===== src/rtl/toy_mem_adapter_pipe.sv =====
// Request/ack bus to synchronous SRAM port with fixed read latency.
// A tag pipeline tracks issued accesses; a credit-counted ack FIFO absorbs ack backpressure.
module toy_mem_adapter_pipe #(
  parameter int ADDR_W    = 32,
  parameter int DATA_W    = 32,
  parameter int ID_W      = 4,
  parameter int RD_LAT    = 1,
  parameter int ACK_DEPTH = 4,
  localparam int BE_W     = DATA_W / 8,
  localparam int OFS      = $clog2(BE_W)
) (
  input  logic                  clk,
  input  logic                  rst,
  input  logic                  in0_req_vld,
  output logic                  in0_req_rdy,
  input  logic [ADDR_W-1:0]     in0_req_addr,
  input  logic [BE_W-1:0]       in0_req_strb,
  input  logic [DATA_W-1:0]     in0_req_data,
  input  logic                  in0_req_opcode,
  input  logic [ID_W-1:0]       in0_req_src_id,
  input  logic [ID_W-1:0]       in0_req_tgt_id,
  output logic                  in0_ack_vld,
  input  logic                  in0_ack_rdy,
  output logic                  in0_ack_opcode,
  output logic [DATA_W-1:0]     in0_ack_data,
  output logic [ID_W-1:0]       in0_ack_src_id,
  output logic [ID_W-1:0]       in0_ack_tgt_id,
  output logic                  out0_mem_en,
  output logic [ADDR_W-OFS-1:0] out0_mem_addr,
  input  logic [DATA_W-1:0]     out0_mem_rd_data,
  output logic [DATA_W-1:0]     out0_mem_wr_data,
  output logic [BE_W-1:0]       out0_mem_wr_byte_en,
  output logic                  out0_mem_wr_en
);
  localparam int PW = $clog2(ACK_DEPTH);
  localparam logic [PW:0] DEPTH_C = ACK_DEPTH[PW:0];

  logic            acc, push, pop, full, empty;
  logic [PW:0]     cnt, wr_ptr, rd_ptr;
  logic [PW-1:0]   wr_idx, rd_idx;
  logic [RD_LAT-1:0] p_vld, p_op;
  logic [ID_W-1:0] p_src [RD_LAT];
  logic [ID_W-1:0] p_tgt [RD_LAT];
  logic              f_op   [ACK_DEPTH];
  logic [DATA_W-1:0] f_data [ACK_DEPTH];
  logic [ID_W-1:0]   f_src  [ACK_DEPTH];
  logic [ID_W-1:0]   f_tgt  [ACK_DEPTH];
  logic            unused_addr_bits;

  // Ready looks only at registered credit state, never at in0_ack_rdy.
  assign in0_req_rdy = !rst && (cnt < DEPTH_C);
  assign acc         = in0_req_vld && in0_req_rdy;

  assign out0_mem_en         = acc;
  assign out0_mem_wr_en      = acc && in0_req_opcode;
  assign out0_mem_addr       = in0_req_addr[ADDR_W-1:OFS];
  assign out0_mem_wr_data    = in0_req_data;
  assign out0_mem_wr_byte_en = in0_req_strb;
  assign unused_addr_bits    = ^in0_req_addr[OFS-1:0];

  assign wr_idx = wr_ptr[PW-1:0];
  assign rd_idx = rd_ptr[PW-1:0];
  assign empty  = (wr_ptr == rd_ptr);
  assign full   = (wr_ptr[PW] != rd_ptr[PW]) && (wr_idx == rd_idx);
  assign push   = p_vld[RD_LAT-1];
  assign pop    = in0_ack_vld && in0_ack_rdy;

  assign in0_ack_vld    = !empty;
  assign in0_ack_opcode = !empty && f_op[rd_idx];
  assign in0_ack_data   = empty ? '0 : f_data[rd_idx];
  assign in0_ack_src_id = empty ? '0 : f_src[rd_idx];
  assign in0_ack_tgt_id = empty ? '0 : f_tgt[rd_idx];

  always_ff @(posedge clk or posedge rst) begin
    if (rst) begin
      p_vld <= '0;
    end else begin
      p_vld[0] <= acc;
      for (int i = 1; i < RD_LAT; i++) p_vld[i] <= p_vld[i-1];
    end
  end

  always_ff @(posedge clk) begin
    p_op[0]  <= in0_req_opcode;
    p_src[0] <= in0_req_src_id;
    p_tgt[0] <= in0_req_tgt_id;
    for (int i = 1; i < RD_LAT; i++) begin
      p_op[i]  <= p_op[i-1];
      p_src[i] <= p_src[i-1];
      p_tgt[i] <= p_tgt[i-1];
    end
  end

  // Last tag stage lines up with read data, so the push captures it directly.
  always_ff @(posedge clk) begin
    if (push) begin
      f_op[wr_idx]   <= p_op[RD_LAT-1];
      f_data[wr_idx] <= p_op[RD_LAT-1] ? '0 : out0_mem_rd_data;
      f_src[wr_idx]  <= p_tgt[RD_LAT-1];
      f_tgt[wr_idx]  <= p_src[RD_LAT-1];
    end
  end

  always_ff @(posedge clk or posedge rst) begin
    if (rst) begin
      wr_ptr <= '0;
      rd_ptr <= '0;
      cnt    <= '0;
    end else begin
      if (push) wr_ptr <= wr_ptr + 1'b1;
      if (pop)  rd_ptr <= rd_ptr + 1'b1;
      case ({acc, pop})
        2'b10:   cnt <= cnt + 1'b1;
        2'b01:   cnt <= cnt - 1'b1;
        default: cnt <= cnt;
      endcase
    end
  end

  a_no_overflow: assert property (@(posedge clk) disable iff (rst) !(push && full));

endmodule


===== config.mk =====
export PLATFORM = asap7
export DESIGN_NAME = toy_mem_adapter_pipe
export DESIGN_NICKNAME = d
export VERILOG_FILES = /design/src/rtl/toy_mem_adapter_pipe.sv
export SDC_FILE = /design/constraint.sdc
export NUM_CORES = 1
export LEC_CHECK = 0
export BUFFER_PORTS_ARGS = -buffer_cell BUFx4_ASAP7_75t_R
export CAP_MARGIN = 20
export CELL_PAD_IN_SITES_DETAIL_PLACEMENT = 2
export CELL_PAD_IN_SITES_GLOBAL_PLACEMENT = 2
export CORE_MARGIN = 1
export CORE_UTILIZATION = 37
export CORNER = BC
export DETAILED_ROUTE_END_ITERATION = 10
export GPL_TIMING_DRIVEN = 1
export PLACE_DENSITY = 0.93
export SLEW_MARGIN = 5
export SYNTH_ARGS = -nofsm -noshare
export SYNTH_HDL_FRONTEND = slang
export SYNTH_SLANG_ARGS = --single-unit

===== constraint.sdc =====
# times in ps, capacitances in fF
create_clock -name clk -period 432 [get_ports clk]
set_clock_uncertainty 10 [all_clocks]
set_input_delay 86.4 -clock clk [delete_from_list [all_inputs] [get_ports clk]]
set_output_delay 86.4 -clock clk [all_outputs]
set_load 2 [all_outputs]

==> load_flow_metrics.sql, run 1 <==
INSERT INTO impl_metrics (metric_group, metric, value, unit) VALUES
('timing', 'finalHoldViolations', '0', ''),
('finish', 'post_layout_nonfiller_instances', '1157', ''),
('timing', 'achievable-frequency', '2265', 'MHz'),
('die', 'start_util', '37.36', '%'),
('pwr', 'netSwitchingFraction', '32.62', '%'),
('global_route', 'total_routing_resource_utilization_after_global_routing', '7.873', '%'),
('finish', 'antenna-diode-count', '0', ''),
('cts', 'cts_resized', '0', ''),
('timing', 'finalSetupViolCount', '8', ''),
('worst_setup_path', 'critPathLaunchType', 'flip-flop', ''),
('global_route', 'via_count_of_the_first_global_routing_pass', '8277', ''),
('yosys', 'top_area_cell_type_share_of_the_netlist_area', '39.94', '%'),
('cts', 'cts_post_setup_buffers_inserted', '0', ''),
('placement', 'io_buffers', '89', ''),
('yosys', 'synth-warning-count', '1', ''),
('cts', 'worstSkewPairLatency', '65', 'ps'),
('die', 'dieArea', '419.2', 'µm²'),
('cts', 'numCtsBuffers', '17', ''),
('yosys', 'gate_count_after_technology_mapping', '1015', ''),
('finish', 'fraction_of_final_layout_cells_with_drive_strength_greater_than_1', '41.63', '%'),
('pwr', 'power', '3.940', 'mW'),
('pwr', 'seq_power_share', '36.0', '%'),
('timing', 'total_count_of_max_transition_violations_in_the_final_report', '0', ''),
('yosys', 'synth_cell_type_count', '26', ''),
('cts', 'cts-htree-levels', '4', ''),
('finish', 'syn2layout_area_growth', '10.47', '%'),
('detailed_routing', 'dr.first_iter.drc_count', '189', ''),
('yosys', 'syn_avg_cell_area', '0.1244', 'µm²'),
('yosys', 'sequential_element_share_of_the_synthesized_area', '42.95', '%'),
('job', 'maxCapViolations', '0', ''),
('hold_path', 'timing.hold.worst.class', 'in -> reg', ''),
('cts', 'max-clock-path-buffers', '2', ''),
('global_route', 'grt_first_pass_wirelength', '4144', 'µm'),
('yosys', 'yosys-top-cells-area', 'DFFHQNx1_ASAP7_75t_R, AO21x1_ASAP7_75t_R, AND2x2_ASAP7_75t_R, OA211x2_ASAP7_75t_R, BUFx2_ASAP7_75t_R', ''),
('worst_setup_path', 'worstPathArrival', '345', 'ps'),
('pwr', 'power_frac_comb', '48.2', '%'),
('pwr', 'power_density', '28240', 'nW/µm²'),
('yosys', 'mappedNetlistArea', '126.3', 'µm²'),
('yosys', 'synth-seq-cells', '183', ''),
('timing', 'final_period_minus_worst_setup_slack', '441.6', 'ps'),
('detailed_routing', 'via_count', '8218', ''),
('pwr', 'p_int', '2.655', 'mW'),
('worst_setup_path', 'crit_path_end_kind', 'output port', ''),
('cts', 'cts.reportedPaths.clkPinSlew', '16', 'ps'),
('global_route', 'grt_remaining_overflow', '0', ''),
('finish', 'nNetsFinal', '1122', ''),
('placement', 'place_congestion', '0.5200', ''),
('timing', 'pnr_worst_setup_slack', '-9.592', 'ps'),
('pwr', 'power_frac_clock', '15.8', '%'),
('cts', 'buffer_cell_driving_the_clock_tree_root', 'BUFx4_ASAP7_75t_R', ''),
('timing', 'max_slew_margin', '35.73', '%'),
('detailed_routing', 'routed_wire_length_per_instance', '2.333', 'µm'),
('run_status', 'failed_checks', 'setup timing', ''),
('run_status', 'run_status', 'finished with violations', ''),
('detailed_routing', 'vias_per_cell', '7.103', ''),
('detailed_routing', 'route.antenna.remaining_nets', '0', ''),
('worst_setup_path', 'worst_ep_required_time', '336', 'ps'),
('worst_setup_path', 'worst_setup_path_class', 'reg -> out', ''),
('die', 'die_w', '20.48', 'µm'),
('cts', 'clock_sink_count', '183', ''),
('timing', 'max_slew.worst_pin.slew', '205.7', 'ps'),
('yosys', 'yosys.area.top_type', 'DFFHQNx1_ASAP7_75t_R', ''),
('finish', 'final_core_util', '41.27', '%'),
('pwr', 'p_sw', '1.285', 'mW'),
('global_route', 'grt_max_degree', '167', ''),
('die', 'core_area', '338.1', 'µm²'),
('pwr', 'leakage', '90.90', 'nW'),
('detailed_routing', 'post-route-drc-count', '0', ''),
('placement', 'placed_cells_incl_taps', '1121', ''),
('timing', 'period_share', '102.2', '%'),
('finish', 'mostFrequentLayoutCell', 'DFFHQNx1_ASAP7_75t_R', '');
==> worst max-delay path: stages (launching register included) <==
cell and delay (ps):
DFFASRHQNx1_ASAP7_75t_R 54, BUFx24_ASAP7_75t_R 30, BUFx24_ASAP7_75t_R 32, NAND2x1_ASAP7_75t_R 27, OA211x2_ASAP7_75t_R 23, OA21x2_ASAP7_75t_R 18, BUFx4_ASAP7_75t_R 19
==> per-layer routing <==
metal  track usage [%]  up-vias  wire length (µm)
M3               16.31      288              1342
M4               2.437      155               166
M2               17.59     4559              1115
M6              0.2289        0                 3
M1                   -     3186                 -
M7                   0        -                 0
M5               1.766       30                70
==> power groups by stage <==
stage / registers [mW] / clock network [mW] / logic, mW
2_1_floorplan: 1.41 / 0 / 1.46
3_5_place_dp: 1.43 / 0 / 1.84
3_3_place_gp: 1.43 / 0 / 1.82
5_1_grt: 1.44 / 0.649 / 1.99
6_report: 1.42 / 0.624 / 1.90
4_1_cts: 1.41 / 0.633 / 1.86
==> state kept, by name (all words and copies together) (netlist names) <==
register / count
f_op: 4
rd_ptr: 3
f_data: 128
p_src: 4
f_src: 16
p_op: 1
cnt: 3
p_tgt: 4
wr_ptr: 3
f_tgt: 16
p_vld: 1
==> cell families after synthesis <==
family | Yosys count | share of synthesized area [%]
XOR/XNOR | 9 | 1.178
adder cells (fa/ha/maj) | 1 | 0.1616
AND/OR/NAND/NOR | 299 | 20.78
flip-flops | 183 | 42.95
other | 1 | 0.03463
buffers and inverters | 230 | 11.51
AO/OA/AOI/OAI | 292 | 23.39
==> final cells by class <==
class                   count  area [µm²]
flip-flops and latches    183       54.24
multi-input cells         601       58.50
repair buffers            104       11.50
clock inverters             9       1.881
tie cells                  10      0.4374
well taps                 136       3.966
clock buffers              23       5.016
inverters                  91       3.980
fillers                  1962       198.6
==> per-stage QoR <==
step | setup slack (ps) | cell area, µm² | hold WS [ps]
final | -9.592 | 139.5 | 13.69
after global routing | -12.95 | 139.5 | 8.836
after CTS | 43.67 | 137.5 | 10.89
after detailed placement | 114.0 | 130.6 | 26.68
after global placement | 117.8 | 130.6 | 26.15
after floorplan | 156.9 | 126.7 | 25.45
==> cells in the mapped netlist <==
master / n
DFFHQNx1_ASAP7_75t_R: 173
AO21x1_ASAP7_75t_R: 128
BUFx2_ASAP7_75t_R: 124
AND2x2_ASAP7_75t_R: 118
NAND2x1_ASAP7_75t_R: 101
INVx1_ASAP7_75t_R: 91
OA211x2_ASAP7_75t_R: 82
NOR2x1_ASAP7_75t_R: 65
OA21x2_ASAP7_75t_R: 61
AOI21x1_ASAP7_75t_R: 19
BUFx3_ASAP7_75t_R: 10
DFFASRHQNx1_ASAP7_75t_R: 10
AND3x1_ASAP7_75t_R: 6
OR3x1_ASAP7_75t_R: 6
XOR2x2_ASAP7_75t_R: 4
BUFx4f_ASAP7_75t_R: 3
XOR2x1_ASAP7_75t_R: 3
BUFx6f_ASAP7_75t_R: 2
XNOR2x2_ASAP7_75t_R: 2
AND4x1_ASAP7_75t_R: 1
FAx1_ASAP7_75t_R: 1
NAND2x2_ASAP7_75t_R: 1
OA31x2_ASAP7_75t_R: 1
OAI21x1_ASAP7_75t_R: 1
OR3x2_ASAP7_75t_R: 1
TIEHIx1_ASAP7_75t_R: 1
==> final timing paths <==
kind | from | end | slack (ps) | depth (start not counted)
max | rd_ptr[1] | in0_ack_src_id[3] | -10 | 6
max in group asynchronous | rst | rd_ptr[0] | 361 | 2
min reg2reg | f_src[0][3] | f_src[0][3] | 28 | 1
max reg2reg | wr_ptr[1] | f_data[2][0] | 162 | 5
min in group asynchronous | rst | p_vld | 32 | 2
min | in0_req_tgt_id[1] | p_tgt[0][1] | 14 | 1
Power figures use the tool's default switching activity.
==> run 2, diff against run 1 <==
- ABC_AREA: unset -> 1
- PLACE_DENSITY: 0.93 -> 0.94
==> run 2 against run 1 <==
Sequential share of layout area increased by 0.16 points. Highest routed layer unchanged. Sequential cell count unchanged. Critical path depth decreased by 1. Wire length increased by 8.4%. The run now ends clean. Critical path type unchanged. Clock power decreased by 4.6%. Non-clock buffer count decreased by 2.
==> load_flow_metrics.sql, run 2 <==
INSERT INTO impl_metrics (metric_group, metric, value, unit) VALUES
('finish', 'mostFrequentLayoutCell', 'OA21x2_ASAP7_75t_R', ''),
('worst_setup_path', 'worst_r2r_endpoint', 'f_src[1][0]', ''),
('detailed_routing', 'vias_per_cell', '7.287', ''),
('detailed_routing', 'post-route-drc-count', '0', ''),
('worst_setup_path', 'r2r_cells', '5', ''),
('global_route', 'peak_usage_layer_in_the_global_routing_report', 'M2', ''),
('timing', 'max_slew.worst_pin.slew', '173.4', 'ps'),
('finish', 'post-route-cell-area', '139.0', 'µm²'),
('global_route', 'global_route.usage.m4', '2.195', '%'),
('run_status', 'run_status', 'completed', ''),
('finish', 'ff_latch_area', '54.25', 'µm²'),
('detailed_routing', 'first_pass_iters', '4', ''),
('global_route', 'm2_track_usage_gr', '18.22', '%'),
('cts', 'clock_sink_count', '183', ''),
('finish', 'nNetsFinal', '1178', ''),
('die', 'start_util', '37.49', '%'),
('timing', 'finalSetupViolCount', '0', ''),
('detailed_routing', 'via_count', '8839', ''),
('finish', 'multi_input_gate_area', '54.49', 'µm²'),
('cts', 'cts-htree-levels', '4', ''),
('timing', 'pnr_worst_setup_slack', '18.13', 'ps'),
('placement', 'io_buffers', '89', ''),
('global_route', 'grt_remaining_overflow', '0', ''),
('yosys', 'async_flop_share', '5.464', '%'),
('finish', 'largest_register_ffs', '128', ''),
('finish', 'antenna-diode-count', '0', ''),
('cts', 'worstSkewPairLatency', '66', 'ps'),
('die', 'die_height', '20.56', 'µm'),
('finish', 'final_core_util', '40.87', '%'),
('cts', 'max-clock-path-buffers', '2', ''),
('worst_setup_path', 'worst_ep_required_time', '336', 'ps'),
('global_route', 'grt_first_pass_wirelength', '4532', 'µm'),
('yosys', 'synth_cell_type_count', '27', ''),
('yosys', 'mappedNetlistArea', '127.5', 'µm²'),
('finish', 'syn2layout_area_growth', '9.012', '%'),
('worst_setup_path', 'worstPathArrival', '317', 'ps'),
('worst_setup_path', 'worstSetupStartpoint', 'rd_ptr[0]', ''),
('detailed_routing', 'route.antenna.remaining_nets', '0', ''),
('detailed_routing', 'routed_wire_length_per_instance', '2.411', 'µm'),
('yosys', 'synth-seq-cells', '183', ''),
('cts', 'cts_post_setup_buffers_inserted', '0', ''),
('pwr', 'power_density', '26520', 'nW/µm²'),
('timing', 'total_count_of_max_transition_violations_in_the_final_report', '0', ''),
('die', 'core_area', '340.1', 'µm²'),
('global_route', 'grt_max_degree', '83', ''),
('worst_setup_path', 'worst_path_max_fanout', '42', ''),
('worst_setup_path', 'r2r-start', 'wr_ptr[0]', ''),
('yosys', 'synthMostInstantiatedCell', 'OA21x2_ASAP7_75t_R', ''),
('worst_setup_path', 'r2r_setup_slack', '130', 'ps'),
('finish', 'fraction_of_final_layout_cells_with_drive_strength_greater_than_1', '33.89', '%'),
('finish', 'nFillCells', '2066', ''),
('finish', 'largestRegisters', 'f_data x128, f_src x16, f_tgt x16', ''),
('cts', 'buffer_cell_driving_the_clock_tree_root', 'BUFx4_ASAP7_75t_R', ''),
('die', 'die_w', '20.56', 'µm'),
('yosys', 'synth-warning-count', '1', ''),
('yosys', 'sequential_element_share_of_the_synthesized_area', '42.54', '%'),
('worst_setup_path', 'critPathLaunchType', 'flip-flop', ''),
('yosys', 'yosys-top-cells-area', 'DFFHQNx1_ASAP7_75t_R, OA21x2_ASAP7_75t_R, AO21x1_ASAP7_75t_R, AND3x1_ASAP7_75t_R, BUFx2_ASAP7_75t_R', ''),
('timing', 'final_period_minus_worst_setup_slack', '413.9', 'ps'),
('die', 'floorplan.rows', '68', ''),
('placement', 'dp_slack', '91.48', 'ps'),
('global_route', 'grt_use_m3', '18.08', '%'),
('yosys', 'top_area_cell_type_share_of_the_netlist_area', '39.57', '%'),
('cts', 'cts.hold.buffers_added', '0', ''),
('yosys', 'dominantRegCellSynth', 'DFFHQNx1_ASAP7_75t_R', ''),
('die', 'dieArea', '422.8', 'µm²'),
('pwr', 'leakage', '85.73', 'nW'),
('timing', 'achievable-frequency', '2416', 'MHz'),
('job', 'maxCapViolations', '0', ''),
('yosys', 'syn_avg_cell_area', '0.1184', 'µm²'),
('placement', 'placement.cell_area', '131.6', 'µm²'),
('detailed_routing', 'routed_wl', '2925', 'µm'),
('timing', 'period_share', '95.80', '%'),
('placement', 'place_congestion', '0.5192', ''),
('die', 'io_pins', '224', ''),
('global_route', 'total_routing_resource_utilization_after_global_routing', '8.394', '%'),
('yosys', 'yosys.area.top_type', 'DFFHQNx1_ASAP7_75t_R', ''),
('timing', 'max_slew_margin', '45.81', '%'),
('worst_setup_path', 'timing.critical_path.to', 'in0_ack_data[14]', ''),
('cts', 'cts_resized', '0', ''),
('hold_path', 'timing.hold.worst.class', 'in -> reg', ''),
('finish', 'final_cell_mix', 'OA21x2_ASAP7_75t_R, INVx1_ASAP7_75t_R, DFFHQNx1_ASAP7_75t_R, AO21x1_ASAP7_75t_R, AND3x1_ASAP7_75t_R', ''),
('cts', 'tritoncts_clock_tree', 'done', ''),
('timing', 'finalHoldViolations', '0', ''),
('finish', 'largest_reg_by_ff_count', 'f_data', ''),
('worst_setup_path', 'worst_setup_path_class', 'reg -> out', ''),
('timing', 'unrepaired_setup_endpoints_after_global_routing', 'false', ''),
('yosys', 'ys_top_cells_by_count', 'OA21x2_ASAP7_75t_R, INVx1_ASAP7_75t_R, DFFHQNx1_ASAP7_75t_R, AO21x1_ASAP7_75t_R, AND3x1_ASAP7_75t_R', ''),
('yosys', 'gate_count_after_technology_mapping', '1077', ''),
('placement', 'hpwlAfterDp', '1764', 'µm'),
('global_route', 'via_count_of_the_first_global_routing_pass', '8873', ''),
('cts', 'cts.reportedPaths.clkPinSlew', '20', 'ps'),
('detailed_routing', 'dr.first_iter.drc_count', '126', ''),
('pwr', 'vdd_ir_drop_max', '0.005866', 'V'),
('timing', 'tns', '0', 'ps'),
('cts', 'numCtsBuffers', '17', ''),
('worst_setup_path', 'crit_path_end_kind', 'output port', '');
[run 2: changes by cell type after synthesis, sizes merged, moves of 82 or more]
| cell | before | now |
|---|---|---|
| INV | 91 | 180 |
| NAND2 | 102 | 6 |
| AND3 | 6 | 131 |
| AND2 | 118 | 5 |
| OA211 | 82 | 0 |
| OA21 | 61 | 205 |
[run 2: where the power goes]
group,internal [mW],total [mW],switching (mW)
sequential,1.14,1.25,0.113
clock,0.297,0.595,0.297
combinational,1.03,1.84,0.807
total,2.47,3.69,1.22
[run 2: worst min path at each step]
| stage | from | end | cells after the start |
|---|---|---|---|
| floorplan | cnt[0] | cnt[0] | 1 |
| CTS | in0_req_src_id[0] | p_src[0][0] | 1 |
| global placement | cnt[0] | cnt[0] | 1 |
| detailed placement | cnt[0] | cnt[0] | 1 |
| global route | in0_req_tgt_id[0] | p_tgt[0][0] | 1 |
| finish | in0_req_tgt_id[0] | p_tgt[0][0] | 1 |
[run 2: final cells by class]
class,instances,area share [%]
sequential,183,39.04
timing repair buffer,102,7.564
tap,136,2.854
inverter,180,5.739
clock inverter,13,2.381
tie,10,0.3147
multi-input combinational,570,39.20
clock buffer,19,2.906
[run 2: critical path, cell delays in order (launching register included)]
cell	delay, ps
DFFASRHQNx1_ASAP7_75t_R	80
XOR2x2_ASAP7_75t_R	41
INVx2_ASAP7_75t_R	10
NAND2x2_ASAP7_75t_R	50
OA21x2_ASAP7_75t_R	29
BUFx4_ASAP7_75t_R	19
[run 2: stage by stage]
| stage | hold WS (ps) | instances | power (mW) |
|---|---|---|---|
| 6_report | 12.49 | 1213 | 3.686 |
| 2_1_floorplan | 30.11 | 1086 | 2.715 |
| 4_1_cts | 11.99 | 1213 | 3.712 |
| 3_5_place_dp | 33.10 | 1181 | 3.121 |
| 5_1_grt | 8.326 | 1213 | 3.810 |
| 3_3_place_gp | 31.10 | 1181 | 3.089 |
[run 2: cells by family after synthesis]
family                     count (synthesis)  share of synthesized area (%)
DFF                                      183                          42.54
and+or+nand+nor                          182                          12.79
other                                      1                        0.03431
AOI/OAI and AO/OA                        374                          28.12
buffers and inverters                    323                          14.68
adders and majority gates                  1                         0.1601
xor gates and xnor gates                  13                          1.670
[run 2: per-layer routing]
layer | routed length (µm) | vias up | part of all wire [%]
M1 | - | 3380 | -
M2 | 1175 | 4911 | 40
M3 | 1459 | 344 | 50
M4 | 209 | 188 | 7.1
M5 | 79 | 16 | 2.7
M6 | 1 | 0 | 0.034
M7 | 0 | - | 0
==> run 3, diff against run 2 <==
--- a/constraint.sdc
+++ b/constraint.sdc
@@ -5,2 +5,2 @@
 set_output_delay 86.4 -clock clk [all_outputs]
-set_load 2 [all_outputs]
+set_load 1 [all_outputs]
==> run 3 against run 2 <==
Via count barely moved. Die area unchanged. Core utilization is 0.51 points lower. Critical path type unchanged. Largest power group unchanged. Highest routed layer unchanged.
==> load_flow_metrics.sql, run 3 (synthesis gave the netlist of run 2 again) <==
INSERT INTO impl_metrics (metric_group, metric, value, unit) VALUES
('global_route', 'total_routing_resource_utilization_after_global_routing', '8.220', '%'),
('finish', 'final_cell_mix', 'OA21x2_ASAP7_75t_R, INVx1_ASAP7_75t_R, DFFHQNx1_ASAP7_75t_R, AO21x1_ASAP7_75t_R, AND3x1_ASAP7_75t_R', ''),
('timing', 'tns', '0', 'ps'),
('worst_setup_path', 'path_cells', 'INVx1, BUFx3, OA21x2, OA21x2, OA21x2, BUFx4', ''),
('finish', 'nFillCells', '2067', ''),
('placement', 'dp_slack', '90.98', 'ps'),
('cts', 'cts_resized', '0', ''),
('timing', 'fin_hold_ws', '14.22', 'ps'),
('timing', 'final_period_minus_worst_setup_slack', '411.3', 'ps'),
('worst_setup_path', 'worst_setup_path_class', 'reg -> out', ''),
('job', 'maxCapViolations', '0', ''),
('run_status', 'run_status', 'completed', ''),
('worst_setup_path', 'worstSetupStartpoint', 'rd_ptr[1]', ''),
('hold_path', 'worstHoldPathCells', '1', ''),
('hold_path', 'timing.hold.worst.class', 'in -> reg', ''),
('die', 'floorplan.rows', '68', ''),
('worst_setup_path', 'worst_r2r_endpoint', 'f_tgt[1][2]', ''),
('cts', 'cts.reportedPaths.clkPinSlew', '16', 'ps'),
('finish', 'largestRegisters', 'f_data x128, f_src x16, f_tgt x16', ''),
('detailed_routing', 'routed_wl', '2879', 'µm'),
('hold_path', 'hold_path_end', 'p_tgt[0][1]', ''),
('finish', 'largest_reg_by_ff_count', 'f_data', ''),
('hold_path', 'min-delay-start', 'in0_req_tgt_id[1]', ''),
('placement', 'place_congestion', '0.5126', ''),
('die', 'die_w', '20.56', 'µm'),
('timing', 'max_slew.worst_pin.slew', '179.1', 'ps'),
('global_route', 'grt_max_degree', '83', ''),
('detailed_routing', 'via_count', '8832', ''),
('detailed_routing', 'first_pass_iters', '4', ''),
('cts', 'max-clock-path-buffers', '2', ''),
('finish', 'mostFrequentLayoutCell', 'OA21x2_ASAP7_75t_R', ''),
('worst_setup_path', 'critical-path-slowest-cell', 'DFFASRHQNx1_ASAP7_75t_R', ''),
('finish', 'nNetsFinal', '1177', ''),
('die', 'die_height', '20.56', 'µm'),
('timing', 'finalSetupViolCount', '0', ''),
('pwr', 'vdd_ir_drop_max', '0.004856', 'V'),
('finish', 'final_core_util', '40.36', '%'),
('worst_setup_path', 'r2r_cells', '5', ''),
('worst_setup_path', 'worst_path_max_fanout', '37', ''),
('timing', 'pnr_worst_setup_slack', '20.65', 'ps'),
('worst_setup_path', 'worst_ep_required_time', '336', 'ps'),
('die', 'io_pins', '224', ''),
('timing', 'finalHoldViolations', '0', ''),
('finish', 'fraction_of_final_layout_cells_with_drive_strength_greater_than_1', '33.83', '%'),
('global_route', 'grt_remaining_overflow', '0', ''),
('worst_setup_path', 'crit_family', 'buffers and inverters', ''),
('cts', 'cts-htree-levels', '4', ''),
('timing', 'unrepaired_setup_endpoints_after_global_routing', 'false', ''),
('detailed_routing', 'route.antenna.remaining_nets', '0', ''),
('cts', 'clock_sink_count', '183', ''),
('detailed_routing', 'post-route-drc-count', '0', ''),
('detailed_routing', 'vias_per_cell', '7.287', ''),
('finish', 'syn2layout_area_growth', '7.651', '%'),
('worst_setup_path', 'critical_path_buf_inv_count', '3', ''),
('cts', 'cts_post_setup_buffers_inserted', '0', ''),
('placement', 'io_buffers', '89', ''),
('timing', 'total_count_of_max_transition_violations_in_the_final_report', '0', ''),
('cts', 'buffer_cell_driving_the_clock_tree_root', 'BUFx4_ASAP7_75t_R', ''),
('cts', 'cts.hold.buffers_added', '0', ''),
('worst_setup_path', 'crit_path_max_incr_delay', '73', 'ps'),
('global_route', 'via_count_of_the_first_global_routing_pass', '8588', ''),
('worst_setup_path', 'crit_path_end_kind', 'output port', ''),
('timing', 'max_slew_margin', '44.04', '%'),
('timing', 'period_share', '95.22', '%'),
('detailed_routing', 'routed_wire_length_per_instance', '2.375', 'µm'),
('worst_setup_path', 'r2r-start', 'wr_ptr[0]', ''),
('die', 'core_area', '340.1', 'µm²'),
('pwr', 'power_density', '25970', 'nW/µm²'),
('timing', 'achievable-frequency', '2431', 'MHz'),
('cts', 'worstSkewPairLatency', '65', 'ps'),
('cts', 'numCtsBuffers', '17', ''),
('placement', 'hpwlAfterDp', '1689', 'µm'),
('worst_setup_path', 'worstPathArrival', '315', 'ps'),
('finish', 'antenna-diode-count', '0', ''),
('pwr', 'leakage', '84.89', 'nW'),
('worst_setup_path', 'r2r_setup_slack', '128', 'ps'),
('cts', 'tritoncts_clock_tree', 'done', ''),
('worst_setup_path', 'critPathLaunchType', 'flip-flop', ''),
('worst_setup_path', 'most_numerous_cell_on_the_critical_path', 'OA21x2_ASAP7_75t_R', ''),
('detailed_routing', 'dr.first_iter.drc_count', '148', ''),
('global_route', 'grt_first_pass_wirelength', '4443', 'µm'),
('die', 'start_util', '37.49', '%'),
('finish', 'largest_register_ffs', '128', ''),
('die', 'dieArea', '422.8', 'µm²');
-- run 3: changes by cell type in the layout (fill, tap and decap cells not counted), moves of 2 or more --
cell / previous run / this run
BUFx4f_ASAP7_75t_R: 0 / 3
INVx5_ASAP7_75t_R: 0 / 3
INVx6_ASAP7_75t_R: 2 / 5
CKINVDCx6p67_ASAP7_75t_R: 4 / 2
INVx8_ASAP7_75t_R: 2 / 0
-- run 3: layer usage --
layer	GRT usage, %	routed length, µm	up-vias
M1	-	-	3379
M2	18.37	1162	4887
M3	17.28	1419	366
M4	2.067	218	186
M5	2.021	77	14
M6	0.1034	1	0
M7	0	0	-
-- run 3: worst max path at each step --
stage / to / slack (ps) / cells after the start
6_report: in0_ack_data[21] / 21 / 6
5_1_grt: in0_ack_data[9] / 7 / 5
4_1_cts: in0_ack_data[21] / 19 / 6
3_3_place_gp: in0_ack_data[6] / 93 / 6
3_5_place_dp: in0_ack_data[9] / 91 / 6
2_1_floorplan: cnt[2] / 164 / 11
-- run 3: layout make-up --
cell class	instances	area [µm²]	share of cell area [%]
Multi-Input combinational cell	570	54.49	39.70
Timing Repair Buffer	101	10.42	7.596
Sequential cell	183	54.25	39.53
Inverter	180	7.975	5.811
Clock inverter	12	1.983	1.445
Clock buffer	20	3.718	2.709
Tie cell	10	0.4374	0.3187
Tap cell	136	3.966	2.890
-- run 3: per-stage QoR --
stage | cells | instance area [µm²] | total power, mW
floorplan | 1086 | 127.9 | 2.652
global placement | 1180 | 131.5 | 3.032
detailed placement | 1180 | 131.5 | 3.056
CTS | 1212 | 137.2 | 3.590
global route | 1212 | 137.2 | 3.693
finish | 1212 | 137.2 | 3.565
-- run 3: where the power goes --
group          switching (mW)  leakage [nW]  total (mW)  internal, mW
logic                   0.742          51.3        1.77          1.03
registers               0.112          29.0        1.25          1.14
clock network           0.281          4.58       0.541         0.260
total                    1.13          84.9        3.56          2.43
-- run 3: worst reg2reg max path: stages, from the launching register on --
cell and delay (ps):
DFFASRHQNx1_ASAP7_75t_R 58, NOR2x1_ASAP7_75t_R 21, AND2x2_ASAP7_75t_R 54, INVx2_ASAP7_75t_R 109, NOR2x1_ASAP7_75t_R 30, AO21x1_ASAP7_75t_R 19
